===== config.mk =====
export PLATFORM = asap7
export DESIGN_NAME = stage_operand_fetch
export DESIGN_NICKNAME = d
export VERILOG_FILES = /design/src/rtl/cpu_pkg.sv /design/src/rtl/fwd_select.sv /design/src/rtl/stage_operand_fetch.sv
export SDC_FILE = /design/constraint.sdc
export NUM_CORES = 1
export LEC_CHECK = 0
export BUFFER_PORTS_ARGS = -buffer_cell BUFx2_ASAP7_75t_R
export CAP_MARGIN = 20
export CORE_ASPECT_RATIO = 1.4
export CORE_MARGIN = 0.5
export CORE_UTILIZATION = 45
export CORNER = TC
export DETAILED_ROUTE_END_ITERATION = 6
export PLACE_DENSITY = 0.8
export SLEW_MARGIN = 0
export SYNTH_ARGS = -nofsm -noshare
export SYNTH_HDL_FRONTEND = slang
export SYNTH_SLANG_ARGS = --single-unit

===== constraint.sdc =====
# times in ps, capacitances in fF
create_clock -name clk -period 430 [get_ports clk]
set_input_delay 21.5 -clock clk [delete_from_list [all_inputs] [get_ports clk]]
set_output_delay 21.5 -clock clk [all_outputs]
set_load 2 [all_outputs]

===== src/rtl/cpu_pkg.sv =====
// Shared definitions for the 16-bit pipelined CPU: opcodes, instruction
// field positions and the operand-fetch stall FSM encoding.
package cpu_pkg;

  localparam logic [3:0] OP_MV   = 4'd0;
  localparam logic [3:0] OP_ADD  = 4'd1;
  localparam logic [3:0] OP_SUB  = 4'd2;
  localparam logic [3:0] OP_CMP  = 4'd3;
  localparam logic [3:0] OP_LD   = 4'd4;
  localparam logic [3:0] OP_ST   = 4'd5;
  localparam logic [3:0] OP_MVHI = 4'd6;
  localparam logic [3:0] OP_J    = 4'd8;
  localparam logic [3:0] OP_JZ   = 4'd9;
  localparam logic [3:0] OP_JN   = 4'd10;
  localparam logic [3:0] OP_CALL = 4'd12;

  localparam int unsigned OPC_LSB   = 0;
  localparam int unsigned OPC_W     = 4;
  localparam int unsigned IMM_BIT   = 4;
  localparam int unsigned RX_LSB    = 5;
  localparam int unsigned RY_LSB    = 8;
  localparam int unsigned IMM8_LSB  = 8;
  localparam int unsigned IMM11_LSB = 5;

  typedef enum logic {
    S_RUN,
    S_STALL
  } stall_state_t;

endpackage


===== src/rtl/fwd_select.sv =====
// Priority forwarding mux: the lowest-index valid source whose destination
// matches sel supplies the operand; otherwise the register file does.
module fwd_select #(
  parameter int unsigned DATA_W  = 16,
  parameter int unsigned REG_AW  = 3,
  parameter int unsigned NUM_FWD = 2
) (
  input  logic [REG_AW-1:0]         sel,
  input  logic [DATA_W-1:0]         rf_data,
  input  logic [NUM_FWD-1:0]        fwd_valid,
  input  logic [NUM_FWD*REG_AW-1:0] fwd_reg,
  input  logic [NUM_FWD-1:0]        fwd_pending,
  input  logic [NUM_FWD*DATA_W-1:0] fwd_data,
  output logic [DATA_W-1:0]         data,
  output logic                      hit,
  output logic                      pending
);

  // Scan oldest to youngest so the youngest match is written last and wins.
  always_comb begin
    data    = rf_data;
    hit     = 1'b0;
    pending = 1'b0;
    for (int unsigned k = 0; k < NUM_FWD; k++) begin
      if (fwd_valid[NUM_FWD-1-k] &&
          fwd_reg[(NUM_FWD-1-k)*REG_AW +: REG_AW] == sel) begin
        data    = fwd_data[(NUM_FWD-1-k)*DATA_W +: DATA_W];
        hit     = 1'b1;
        pending = fwd_pending[NUM_FWD-1-k];
      end
    end
  end

endmodule


===== src/rtl/stage_operand_fetch.sv =====
// Operand-fetch stage: decode, forwarded operand resolution, load-use
// interlock, ALU operand build, memory request and registered handoff.
module stage_operand_fetch #(
  parameter int unsigned DATA_W      = 16,
  parameter int unsigned REG_AW      = 3,
  parameter int unsigned NUM_FWD     = 2,
  parameter int unsigned STALL_CNT_W = 16
) (
  input  logic                      clk,
  input  logic                      reset,
  input  logic                      in_valid,
  output logic                      in_ready,
  input  logic [DATA_W-1:0]         in_ir,
  input  logic [DATA_W-1:0]         in_pc_plus_2,
  output logic [REG_AW-1:0]         rf_sel_A,
  output logic [REG_AW-1:0]         rf_sel_B,
  input  logic [DATA_W-1:0]         rf_A,
  input  logic [DATA_W-1:0]         rf_B,
  input  logic [NUM_FWD-1:0]        fwd_valid,
  input  logic [NUM_FWD*REG_AW-1:0] fwd_reg,
  input  logic [NUM_FWD-1:0]        fwd_pending,
  input  logic [NUM_FWD*DATA_W-1:0] fwd_data,
  input  logic                      flush,
  output logic                      out_valid,
  input  logic                      out_ready,
  output logic [DATA_W-1:0]         out_ir,
  output logic [DATA_W-1:0]         out_op_a,
  output logic [DATA_W-1:0]         out_op_b,
  output logic [DATA_W-1:0]         out_rx,
  output logic [DATA_W-1:0]         ldst_addr,
  output logic                      ldst_rd,
  output logic                      ldst_wr,
  output logic [DATA_W-1:0]         ldst_wrdata,
  output logic [STALL_CNT_W-1:0]    stall_count
);

  import cpu_pkg::*;

  logic [OPC_W-1:0]  op;
  logic              imm;
  logic [DATA_W-1:0] rx, ry, op_a, op_b, sext8, sext11;
  logic              rx_hit, ry_hit, rx_pend, ry_pend;
  logic              reads_rx, reads_ry, is_jump, is_mem, hazard, advance, fire;
  stall_state_t      state, state_next;

  assign op       = in_ir[OPC_LSB +: OPC_W];
  assign imm      = in_ir[IMM_BIT];
  assign rf_sel_A = in_ir[RX_LSB +: REG_AW];
  assign rf_sel_B = in_ir[RY_LSB +: REG_AW];
  assign sext8    = DATA_W'($signed(in_ir[IMM8_LSB +: 8]));
  assign sext11   = DATA_W'($signed(in_ir[IMM11_LSB +: 11]));

  fwd_select #(.DATA_W(DATA_W), .REG_AW(REG_AW), .NUM_FWD(NUM_FWD)) u_fwd_rx (
    .sel(rf_sel_A), .rf_data(rf_A), .fwd_valid(fwd_valid), .fwd_reg(fwd_reg),
    .fwd_pending(fwd_pending), .fwd_data(fwd_data),
    .data(rx), .hit(rx_hit), .pending(rx_pend)
  );

  fwd_select #(.DATA_W(DATA_W), .REG_AW(REG_AW), .NUM_FWD(NUM_FWD)) u_fwd_ry (
    .sel(rf_sel_B), .rf_data(rf_B), .fwd_valid(fwd_valid), .fwd_reg(fwd_reg),
    .fwd_pending(fwd_pending), .fwd_data(fwd_data),
    .data(ry), .hit(ry_hit), .pending(ry_pend)
  );

  assign is_jump  = (op == OP_J) || (op == OP_JZ) || (op == OP_JN);
  assign is_mem   = (op == OP_LD) || (op == OP_ST);
  assign reads_rx = (op == OP_ADD) || (op == OP_SUB) || (op == OP_CMP) ||
                    (op == OP_MVHI) || (op == OP_ST) || (is_jump && !imm);
  assign reads_ry = (!imm && ((op == OP_MV) || (op == OP_ADD) ||
                              (op == OP_SUB) || (op == OP_CMP))) || is_mem;
  assign hazard   = (reads_rx && rx_hit && rx_pend) || (reads_ry && ry_hit && ry_pend);

  assign advance  = !out_valid || out_ready;
  assign in_ready = !hazard && advance && !flush;
  assign fire     = in_valid && in_ready;

  assign ldst_rd     = fire && !reset && (op == OP_LD);
  assign ldst_wr     = fire && !reset && (op == OP_ST);
  assign ldst_addr   = is_mem ? {ry[DATA_W-1:1], 1'b0} : '0;
  assign ldst_wrdata = rx;

  always_comb begin
    op_a = '0;
    op_b = '0;
    case (op)
      OP_MV:                op_b = imm ? sext8 : ry;
      OP_ADD, OP_SUB, OP_CMP: begin
        op_a = rx;
        op_b = imm ? sext8 : ry;
      end
      OP_MVHI: begin
        op_a = rx & DATA_W'(8'hFF);
        op_b = DATA_W'(in_ir[IMM8_LSB +: 8]) << 8;
      end
      OP_LD, OP_ST:         op_b = ry;
      OP_J, OP_JZ, OP_JN: begin
        op_a = imm ? in_pc_plus_2 : rx;
        op_b = imm ? (sext11 << 1) : '0;
      end
      OP_CALL:              op_b = in_pc_plus_2;
      default: ;
    endcase
  end

  // A stall persists while the hazard does, even if fetch drops in_valid.
  always_comb begin
    state_next = state;
    case (state)
      S_RUN:   if (in_valid && hazard && !flush) state_next = S_STALL;
      S_STALL: if (!hazard || flush)             state_next = S_RUN;
      default:                                   state_next = S_RUN;
    endcase
  end

  always_ff @(posedge clk) begin
    if (reset) begin
      state       <= S_RUN;
      stall_count <= '0;
      out_valid   <= 1'b0;
      out_ir      <= '0;
      out_op_a    <= '0;
      out_op_b    <= '0;
      out_rx      <= '0;
    end else begin
      state <= state_next;
      if (state_next == S_STALL && stall_count != '1)
        stall_count <= stall_count + STALL_CNT_W'(1);
      if (flush) begin
        out_valid <= 1'b0;
      end else if (fire) begin
        out_valid <= 1'b1;
        out_ir    <= in_ir;
        out_op_a  <= op_a;
        out_op_b  <= op_b;
        out_rx    <= rx;
      end else if (out_ready) begin
        out_valid <= 1'b0;
      end
    end
  end

endmodule


==> impl_metrics.env, run 1 <==
export IMPL_endpoint_kind="flop"
export IMPL_clockBufferDepth=2
export IMPL_max_freq_ghz=2.87
export IMPL_ys_seq_elements=82
export IMPL_grt_overflow=0
export IMPL_r2r_worst_path_cells=6
export IMPL_cts_sinks=82
export IMPL_clk_latency_ps=63
export IMPL_leakage_nw=94.4
export IMPL_dr_total_vias=7797
export IMPL_critPathKind="flop to flop"
export IMPL_fin_nets=1040
export IMPL_finClkSkew_ps=3.54
export IMPL_setup_violations=0
export IMPL_crit_cells=6
export IMPL_cts_max_level=3
export IMPL_min_from="in_pc_plus_2[13]"
export IMPL_io_pins=233
export IMPL_io_buffers=231
export IMPL_mostFrequentLayoutCell="BUFx2"
export IMPL_min_path_cells=3
export IMPL_cp_start_kind="flop"
export IMPL_crit_path_start="stall_count[0]$_SDFFE_PP0P_"
export IMPL_hp_class="input port to flop"
export IMPL_synth_seq_area_share=0.281
export IMPL_slew_headroom=0.454
export IMPL_cap_viol_max_count=0
export IMPL_wl_mm=2.36
export IMPL_critPathTopFamily="compound AO/OA/AOI/OAI gates"
export IMPL_synth_area_per_cell_um2=0.118
export IMPL_initial_core_util=0.455
export IMPL_grt_use_total=0.128
export IMPL_cts_buffers=9
export IMPL_yosys_warnings=1
export IMPL_ys_types=39
export IMPL_hpwl_mm=1.90
export IMPL_final_util=0.552
export IMPL_final_cell_mix="250 x BUFx2, 101 x INVx1, 82 x DFFHQNx1"
export IMPL_die_w_um=12.6
export IMPL_synthCells=723
export IMPL_grt_max_degree=53
export IMPL_path_cells="OR5x1, OR3x1, OA211x2, OA21x2, AO21x1, OA211x2"
export IMPL_rows=60
export IMPL_gp_congestion=0.581
export IMPL_final_cells=1052
export IMPL_period_share=0.811
export IMPL_grt_first_pass_wirelength_mm=3.57
export IMPL_hold_viol_final=0
export IMPL_dp_cells=1020
export IMPL_area_delta_synth_final_pct=21.5
export IMPL_cts_root_buffer="BUFx4"
export IMPL_top_usage_layer="M2"
export IMPL_cts_tree="done"
export IMPL_critical_path_peak_fanout=21
export IMPL_worst_path_buf_inv=0
export IMPL_tns_ps=0
export IMPL_slew_viol_final=0
export IMPL_first_pass_iters=4
export IMPL_cp_required_ps=489
export IMPL_tightest_slew_ps=175
export IMPL_r2r_start="stall_count[0]$_SDFFE_PP0P_"
export IMPL_crit_arrival_ps=408
export IMPL_synthArstFlopShare=0
export IMPL_first_iter_violations=203
export IMPL_diodes=0
export IMPL_wire_per_inst_um=2.24
export IMPL_remaining_drc_errors=0
export IMPL_synth_nets=834
export IMPL_dieArea_um2=218
export IMPL_total_power_w=0.000569
export IMPL_synthFlopType="DFFHQNx1"
export IMPL_synth_area_um2=85.1
export IMPL_cts_setup_buffers=0
export IMPL_outcome="complete, no violations"
export IMPL_holdWs_ps=3.25
export IMPL_critical_path_max_stage_delay_ps=70
export IMPL_m4_usage=0.0364
export IMPL_ir_worst_vdd_uv=1450
export IMPL_via_per_inst=7.41
export IMPL_use_m3=0.261
export IMPL_ant_nets=0
export IMPL_grt_pass1_vias=7004
export IMPL_powerDensity_nw_per_um2=5500
export IMPL_min_period_ps=349
export IMPL_cpMaxStageDelayCell="DFFHQNx1"
export IMPL_die_height_um=17.3
export IMPL_rsz0062_at_grt="no"
export IMPL_core_area_um2=187
export IMPL_cts_resized=0
export IMPL_clkTransAtPathRegs_ps=26
export IMPL_use_m2=0.274
export IMPL_path_common_cell="OA211x2"
export IMPL_layout_drive_gt1_share=0.524
==> synth_stat cells, drive strengths merged (14+ instances only) <==
cell	n	share of area
BUF	63	0.067
OA21	51	0.061
AND4	22	0.026
NAND2	36	0.037
AO21	68	0.070
AND2	36	0.038
OR2	33	0.034
INV	102	0.052
OA211	54	0.074
AO221	18	0.031
AND3	31	0.032
DFFHQN	82	0.28
OR3	15	0.016
XNOR2	14	0.026
AND5	26	0.040
==> stage by stage <==
step                cell area [um2]  setup slack [ps]
floorplan                      85.1               111
global placement                101              87.1
detailed placement              101              83.0
CTS                             103              81.6
global route                    103              69.7
finish                          103              81.1
==> layout make-up <==
cell class	instances	area, um2
Sequential cell	82	23.9
Fill cell	1057	83.8
Clock buffer	12	1.31
Tap cell	120	3.50
Timing Repair Buffer	258	19.1
Clock inverter	2	0.146
Tie cell	1	0.0437
Multi-Input combinational cell	475	51.0
Inverter	102	4.48
==> timing repair <==
item,4_1_cts,5_1_grt
endpoints found under the hold margin,15,4
hold buffers,14,4
setup endpoints to repair,0,0
==> final timing paths <==
kind / slack [ps] / to
max reg2reg: 81 / stall_count[11]$_SDFFE_PP0P_
min: 3 / out_op_a[13]$_SDFFE_PP0P_
max: 81 / stall_count[11]$_SDFFE_PP0P_
min reg2reg: 56 / stall_count[15]$_SDFFE_PP0P_
==> state kept, by name, summed over array words and instances (netlist names) <==
signal       cells
out_op_b        16
out_valid        1
out_ir          16
out_op_a        16
state            1
stall_count     16
out_rx          16
==> power breakdown <==
part	internal, W	switching, W	leakage (nW)	total (W)
combinational	0.0000936	0.0000988	74.4	0.000192
clock	0.0000558	0.0000749	1.74	0.000131
sequential	0.000241	0.00000488	18.3	0.000246
==> layer usage <==
layer	wire [um]	share of wire	up-vias
M7	0	0	-
M6	0	0	0
M5	150	0.064	0
M4	295	0.13	166
M3	1150	0.49	742
M2	761	0.32	3918
M1	-	-	2971
==> worst min-delay path: stages <==
cell and delay (ps):
BUFx2 17, AND4x1 15, OR3x2 30
==> cell families (layout without fill, tap and decap cells) <==
| kind of cell | after synthesis | after routing | share of synthesized area |
|---|---|---|---|
| AO/OA/AOI/OAI | 223 | 223 | 0.293 |
| buffers and inverters | 165 | 374 | 0.119 |
| flip-flops | 82 | 82 | 0.281 |
| other | 1 | 1 | 0.000514 |
| AND/OR/NAND/NOR | 226 | 226 | 0.257 |
| XOR/XNOR | 26 | 26 | 0.0495 |
Note: power is estimated with default switching activity, not from simulation.
==> inputs of run 2 (changes only) <==
clock period = 322 ps   (was 430 ps; I/O delays follow)
==> run 2 against run 1 <==
Effect of this change:
- first-iteration DRC count down 14%
- core utilization grew 1.4 points
- setup slack got worse by 76 ps
- global-route usage increased by 0.088 points
- clock skew is 0.17 ps lower
- die area is the same
- sequential share of layout area decreased by 0.55 points
- via count up 0.92%
- register-to-register slack lost 68 ps
==> impl_metrics.env, run 2 (same netlist as run 1, synthesis figures left out) <==
export IMPL_cp_start_kind="input port"
export IMPL_rows=60
export IMPL_min_period_ps=317
export IMPL_multi_input_area_um2=51.0
export IMPL_regArea_um2=23.9
export IMPL_dr_total_vias=7869
export IMPL_tns_ps=0
export IMPL_intPower_w=0.000526
export IMPL_wl_mm=2.38
export IMPL_first_iter_violations=174
export IMPL_grt_max_degree=36
export IMPL_path_common_cell="BUFx2"
export IMPL_cpMaxStageDelayCell="AND5x2"
export IMPL_wire_per_inst_um=2.20
export IMPL_grt_overflow=0
export IMPL_ant_nets=0
export IMPL_cts_resized=0
export IMPL_cts_tree="done"
export IMPL_io_buffers=231
export IMPL_finClkSkew_ps=3.37
export IMPL_grt_first_pass_wirelength_mm=3.59
export IMPL_via_per_inst=7.29
export IMPL_rsz0062_at_grt="no"
export IMPL_area_delta_synth_final_pct=24.5
export IMPL_critical_path_max_stage_delay_ps=49
export IMPL_leakage_nw=98.7
export IMPL_hold_viol_final=0
export IMPL_tightest_slew_ps=128
export IMPL_gp_congestion=0.588
export IMPL_holdWs_ps=3.63
export IMPL_clk_latency_ps=63
export IMPL_core_area_um2=187
export IMPL_fin_nets=1067
export IMPL_die_w_um=12.6
export IMPL_period_share=0.986
export IMPL_cts_root_buffer="BUFx4"
export IMPL_final_cell_mix="258 x BUFx2, 101 x INVx1, 82 x DFFHQNx1"
export IMPL_cap_viol_max_count=0
export IMPL_ir_worst_vdd_uv=2400
export IMPL_n_fill_cell=1053
export IMPL_io_pins=233
export IMPL_cts_setup_buffers=0
export IMPL_switching_share=0.314
export IMPL_placed_cell_area_um2=103
export IMPL_remaining_drc_errors=0
export IMPL_cp_required_ps=306
export IMPL_hp_class="input port to flop"
export IMPL_path_cells="BUFx2, BUFx2, XNOR2x2, AND5x1, AO211x2, AND5x2, AND2x4, AND4x1, BUFx2"
export IMPL_die_height_um=17.3
export IMPL_slew_headroom=0.601
export IMPL_clockPowerShare=0.230
export IMPL_dieArea_um2=218
export IMPL_p_comb_frac=0.343
export IMPL_slew_viol_final=0
export IMPL_diodes=0
export IMPL_power_frac_seq=0.427
export IMPL_cts_max_level=3
export IMPL_setup_violations=0
export IMPL_fin_area_um2=106
export IMPL_grt_pass1_vias=7235
export IMPL_crit_arrival_ps=301
export IMPL_clkTransAtPathRegs_ps=23
export IMPL_switchingPower_w=0.000241
export IMPL_first_pass_iters=4
export IMPL_outcome="complete, no violations"
export IMPL_hpwl_mm=1.95
export IMPL_powerDensity_nw_per_um2=7240
export IMPL_initial_core_util=0.455
export IMPL_cts_sinks=82
export IMPL_cts_buffers=9
export IMPL_critical_path_peak_fanout=7
export IMPL_clockBufferDepth=2
export IMPL_mostFrequentLayoutCell="BUFx2"
export IMPL_endpoint_kind="output port"
export IMPL_grt_use_total=0.129
export IMPL_final_util=0.566
export IMPL_layout_drive_gt1_share=0.538
export IMPL_critPathKind="input port to output port"
export IMPL_max_freq_ghz=3.15
==> run 2: cell type report <==
cell class,count,share of cell area
Tie cell,1,0.000413
Timing Repair Buffer,285,0.203
Multi-Input combinational cell,475,0.481
Tap cell,120,0.0330
Inverter,102,0.0422
Clock inverter,2,0.00138
Clock buffer,13,0.0127
Sequential cell,82,0.226
==> run 2: final timing paths <==
path                                 start                  endpoint  slack (ps)  cells after the start
hold reg to reg   out_op_a[0]$_SDFFE_PP0P_  out_op_a[0]$_SDFFE_PP0P_          68                      2
setup / recovery                  in_ir[6]                   ldst_rd           5                      9
hold / removal                       flush          state$_SDFF_PP0_           4                      3
setup reg to reg    out_valid$_SDFFE_PP0P_  out_op_a[6]$_SDFFE_PP0P_          13                      7
==> run 2: critical path: cells and delay by family <==
family          cells  cell delay [ps]
buf+inv             3               65
compound gates      1               31
xor+xnor            1               34
simple gates        4              153
==> run 2: power groups by stage <==
stage	registers, W	logic (W)	clock network [W]
final	0.000328	0.000263	0.000176
after global routing	0.000329	0.000273	0.000184
after CTS	0.000328	0.000262	0.000175
after detailed placement	0.000341	0.000257	0
after global placement	0.000341	0.000255	0
after floorplan	0.000340	0.000182	0
==> run 2: per-stage QoR <==
step / worst slack (ps) / total power, W / std cells
floorplan: 3.35 / 0.000522 / 723
global placement: 14.6 / 0.000596 / 1041
detailed placement: 11.4 / 0.000598 / 1041
CTS: 5.63 / 0.000765 / 1079
global route: 1.22 / 0.000785 / 1080
finish: 4.65 / 0.000768 / 1080
==> run 2: what timing repair did <==
action                                  4_1_cts  5_1_grt
hold buffers                                 23        2
endpoints found under the setup margin        0        1
endpoints found under the hold margin        23        2
==> run 2: layer usage <==
layer | GRT usage | up-vias | wire [um]
M2 | 0.273 | 4007 | 794
M6 | 0 | 0 | 0
M3 | 0.271 | 682 | 1170
M7 | 0 | - | 0
M1 | - | 3025 | -
M5 | 0.0542 | 0 | 150
M4 | 0.0313 | 155 | 258
==> inputs of run 3 (changes only) <==
clock period = 390 ps   (was 322 ps; I/O delays follow)
==> run 3 against run 2 <==
Effect of this change:
- global-route usage fell by 0.14 points
- register-to-register slack gained 26 ps
- final cell count decreased by 1.8%
- combinational power shrank 19%
- critical endpoint unchanged
- largest cell class unchanged
- highest routed layer unchanged
==> impl_metrics.env, run 3 (same netlist as run 1, synthesis figures left out) <==
export IMPL_cp_required_ps=371
export IMPL_cap_viol_max_count=0
export IMPL_die_w_um=12.6
export IMPL_cts_sinks=82
export IMPL_critical_path_max_stage_delay_ps=66
export IMPL_cts_tree="done"
export IMPL_die_height_um=17.3
export IMPL_rsz0062_at_grt="no"
export IMPL_crit_arrival_ps=336
export IMPL_cts_max_level=3
export IMPL_cpMaxStageDelayCell="AND5x2"
export IMPL_wl_mm=2.36
export IMPL_fin_nets=1047
export IMPL_powerDensity_nw_per_um2=6510
export IMPL_path_cells="BUFx2, BUFx2, XNOR2x2, AND5x1, AO211x2, AND5x2, AND2x4, AND4x1, BUFx2"
export IMPL_clockBufferDepth=2
export IMPL_slew_viol_final=0
export IMPL_final_cell_mix="257 x BUFx2, 101 x INVx1, 82 x DFFHQNx1"
export IMPL_grt_overflow=0
export IMPL_grt_pass1_vias=6915
export IMPL_intPower_w=0.000474
export IMPL_critPathKind="input port to output port"
export IMPL_initial_core_util=0.455
export IMPL_holdWs_ps=2.97
export IMPL_clk_latency_ps=65
export IMPL_critical_path_peak_fanout=15
export IMPL_switchingPower_w=0.000208
export IMPL_rows=60
export IMPL_layout_drive_gt1_share=0.528
export IMPL_cp_start_kind="input port"
export IMPL_tightest_slew_ps=175
export IMPL_io_pins=233
export IMPL_m4_length_um=239
export IMPL_finClkSkew_ps=4.23
export IMPL_placed_cell_area_um2=101
export IMPL_slew_headroom=0.455
export IMPL_path_common_cell="BUFx2"
export IMPL_remaining_drc_errors=0
export IMPL_clkTransAtPathRegs_ps=25
export IMPL_endpoint_kind="output port"
export IMPL_via_per_inst=7.27
export IMPL_worst_path_buf_inv=3
export IMPL_io_buffers=231
export IMPL_hold_viol_final=0
export IMPL_first_iter_violations=228
export IMPL_period_share=0.912
export IMPL_diodes=0
export IMPL_ant_nets=0
export IMPL_tns_ps=0
export IMPL_dr_total_vias=7710
export IMPL_gp_congestion=0.574
export IMPL_clockPowerShare=0.291
export IMPL_m2_length_um=816
export IMPL_area_delta_synth_final_pct=23.2
export IMPL_power_frac_seq=0.397
export IMPL_mostFrequentLayoutCell="BUFx2"
export IMPL_critPathTopFamily="simple AND/OR/NAND/NOR gates"
export IMPL_switching_share=0.305
export IMPL_p_comb_frac=0.313
export IMPL_outcome="complete, no violations"
export IMPL_min_period_ps=356
export IMPL_first_pass_iters=4
export IMPL_grt_use_total=0.128
export IMPL_grt_max_degree=66
export IMPL_ir_worst_vdd_uv=2300
export IMPL_core_area_um2=187
export IMPL_cts_buffers=9
export IMPL_setup_violations=0
export IMPL_max_freq_ghz=2.81
export IMPL_hpwl_mm=1.88
export IMPL_dieArea_um2=218
export IMPL_wl_m3_mm=1.20
export IMPL_leakage_nw=96.5
export IMPL_wire_per_inst_um=2.23
export IMPL_hp_class="input port to flop"
export IMPL_fin_area_um2=105
export IMPL_cts_root_buffer="BUFx4"
export IMPL_grt_first_pass_wirelength_mm=3.54
[run 3: cell types whose count changed in the layout (fill, tap and decap cells not counted)]
cell	previous run	this run
BUFx3	24	6
BUFx6f	6	2
BUFx24	0	2
BUFx2	258	257
BUFx4f	0	1
INVx3	2	1
INVx5	0	1
INVx6	0	1
[run 3: per-stage QoR]
stage               power [W]  setup slack [ps]   util  std cells
floorplan            0.000431              71.3      -        723
global placement     0.000488              47.5  0.538       1020
detailed placement   0.000489              43.7  0.538       1020
CTS                  0.000681              36.7  0.559       1059
global route         0.000699              27.0  0.560       1061
finish               0.000683              34.4  0.560       1061
[run 3: cell type report]
class,count,area (um2)
clock inverters,3,0.292
well taps,120,3.50
multi-input cells,475,51.0
flip-flops and latches,82,23.9
clock buffers,13,1.98
inverters,102,4.48
tie cells,1,0.0437
fillers,1064,82.3
repair buffers,265,19.7
[run 3: repair_timing]
item,in CTS,in global routing
setup buffers,0,0
endpoints found under the hold margin,23,2
gates resized for setup,0,0
setup endpoints to repair,0,0
hold buffers,23,2
[run 3: power groups by stage]
stage / combinational (W) / clock, W / sequential (W)
floorplan: 0.000150 / 0 / 0.000281
global placement: 0.000207 / 0 / 0.000281
detailed placement: 0.000208 / 0 / 0.000281
CTS: 0.000212 / 0.000198 / 0.000271
global route: 0.000221 / 0.000206 / 0.000271
finish: 0.000213 / 0.000198 / 0.000271
[run 3: worst paths after layout]
check	endpoint	startpoint	slack, ps	cells past startpoint
setup / recovery	ldst_rd	in_ir[7]	34	9
hold / removal	stall_count[15]$_SDFFE_PP0P_	reset	3	4
setup reg to reg	stall_count[11]$_SDFFE_PP0P_	stall_count[0]$_SDFFE_PP0P_	39	6
hold reg to reg	stall_count[15]$_SDFFE_PP0P_	stall_count[15]$_SDFFE_PP0P_	57	1
[run 3: tightest hold or removal path, cell delays in order]
cell and delay [ps]:
BUFx2 13, BUFx2 20, BUFx2 21, AOI21x1 8
[run 3: metal layers]
metal,track usage,vias to the layer above,part of all wire
M7,0,-,0
M6,0,0,0
M5,0.0382,0,0.043
M4,0.0295,145,0.10
M3,0.275,652,0.51
M2,0.277,3926,0.35
M1,-,2987,-
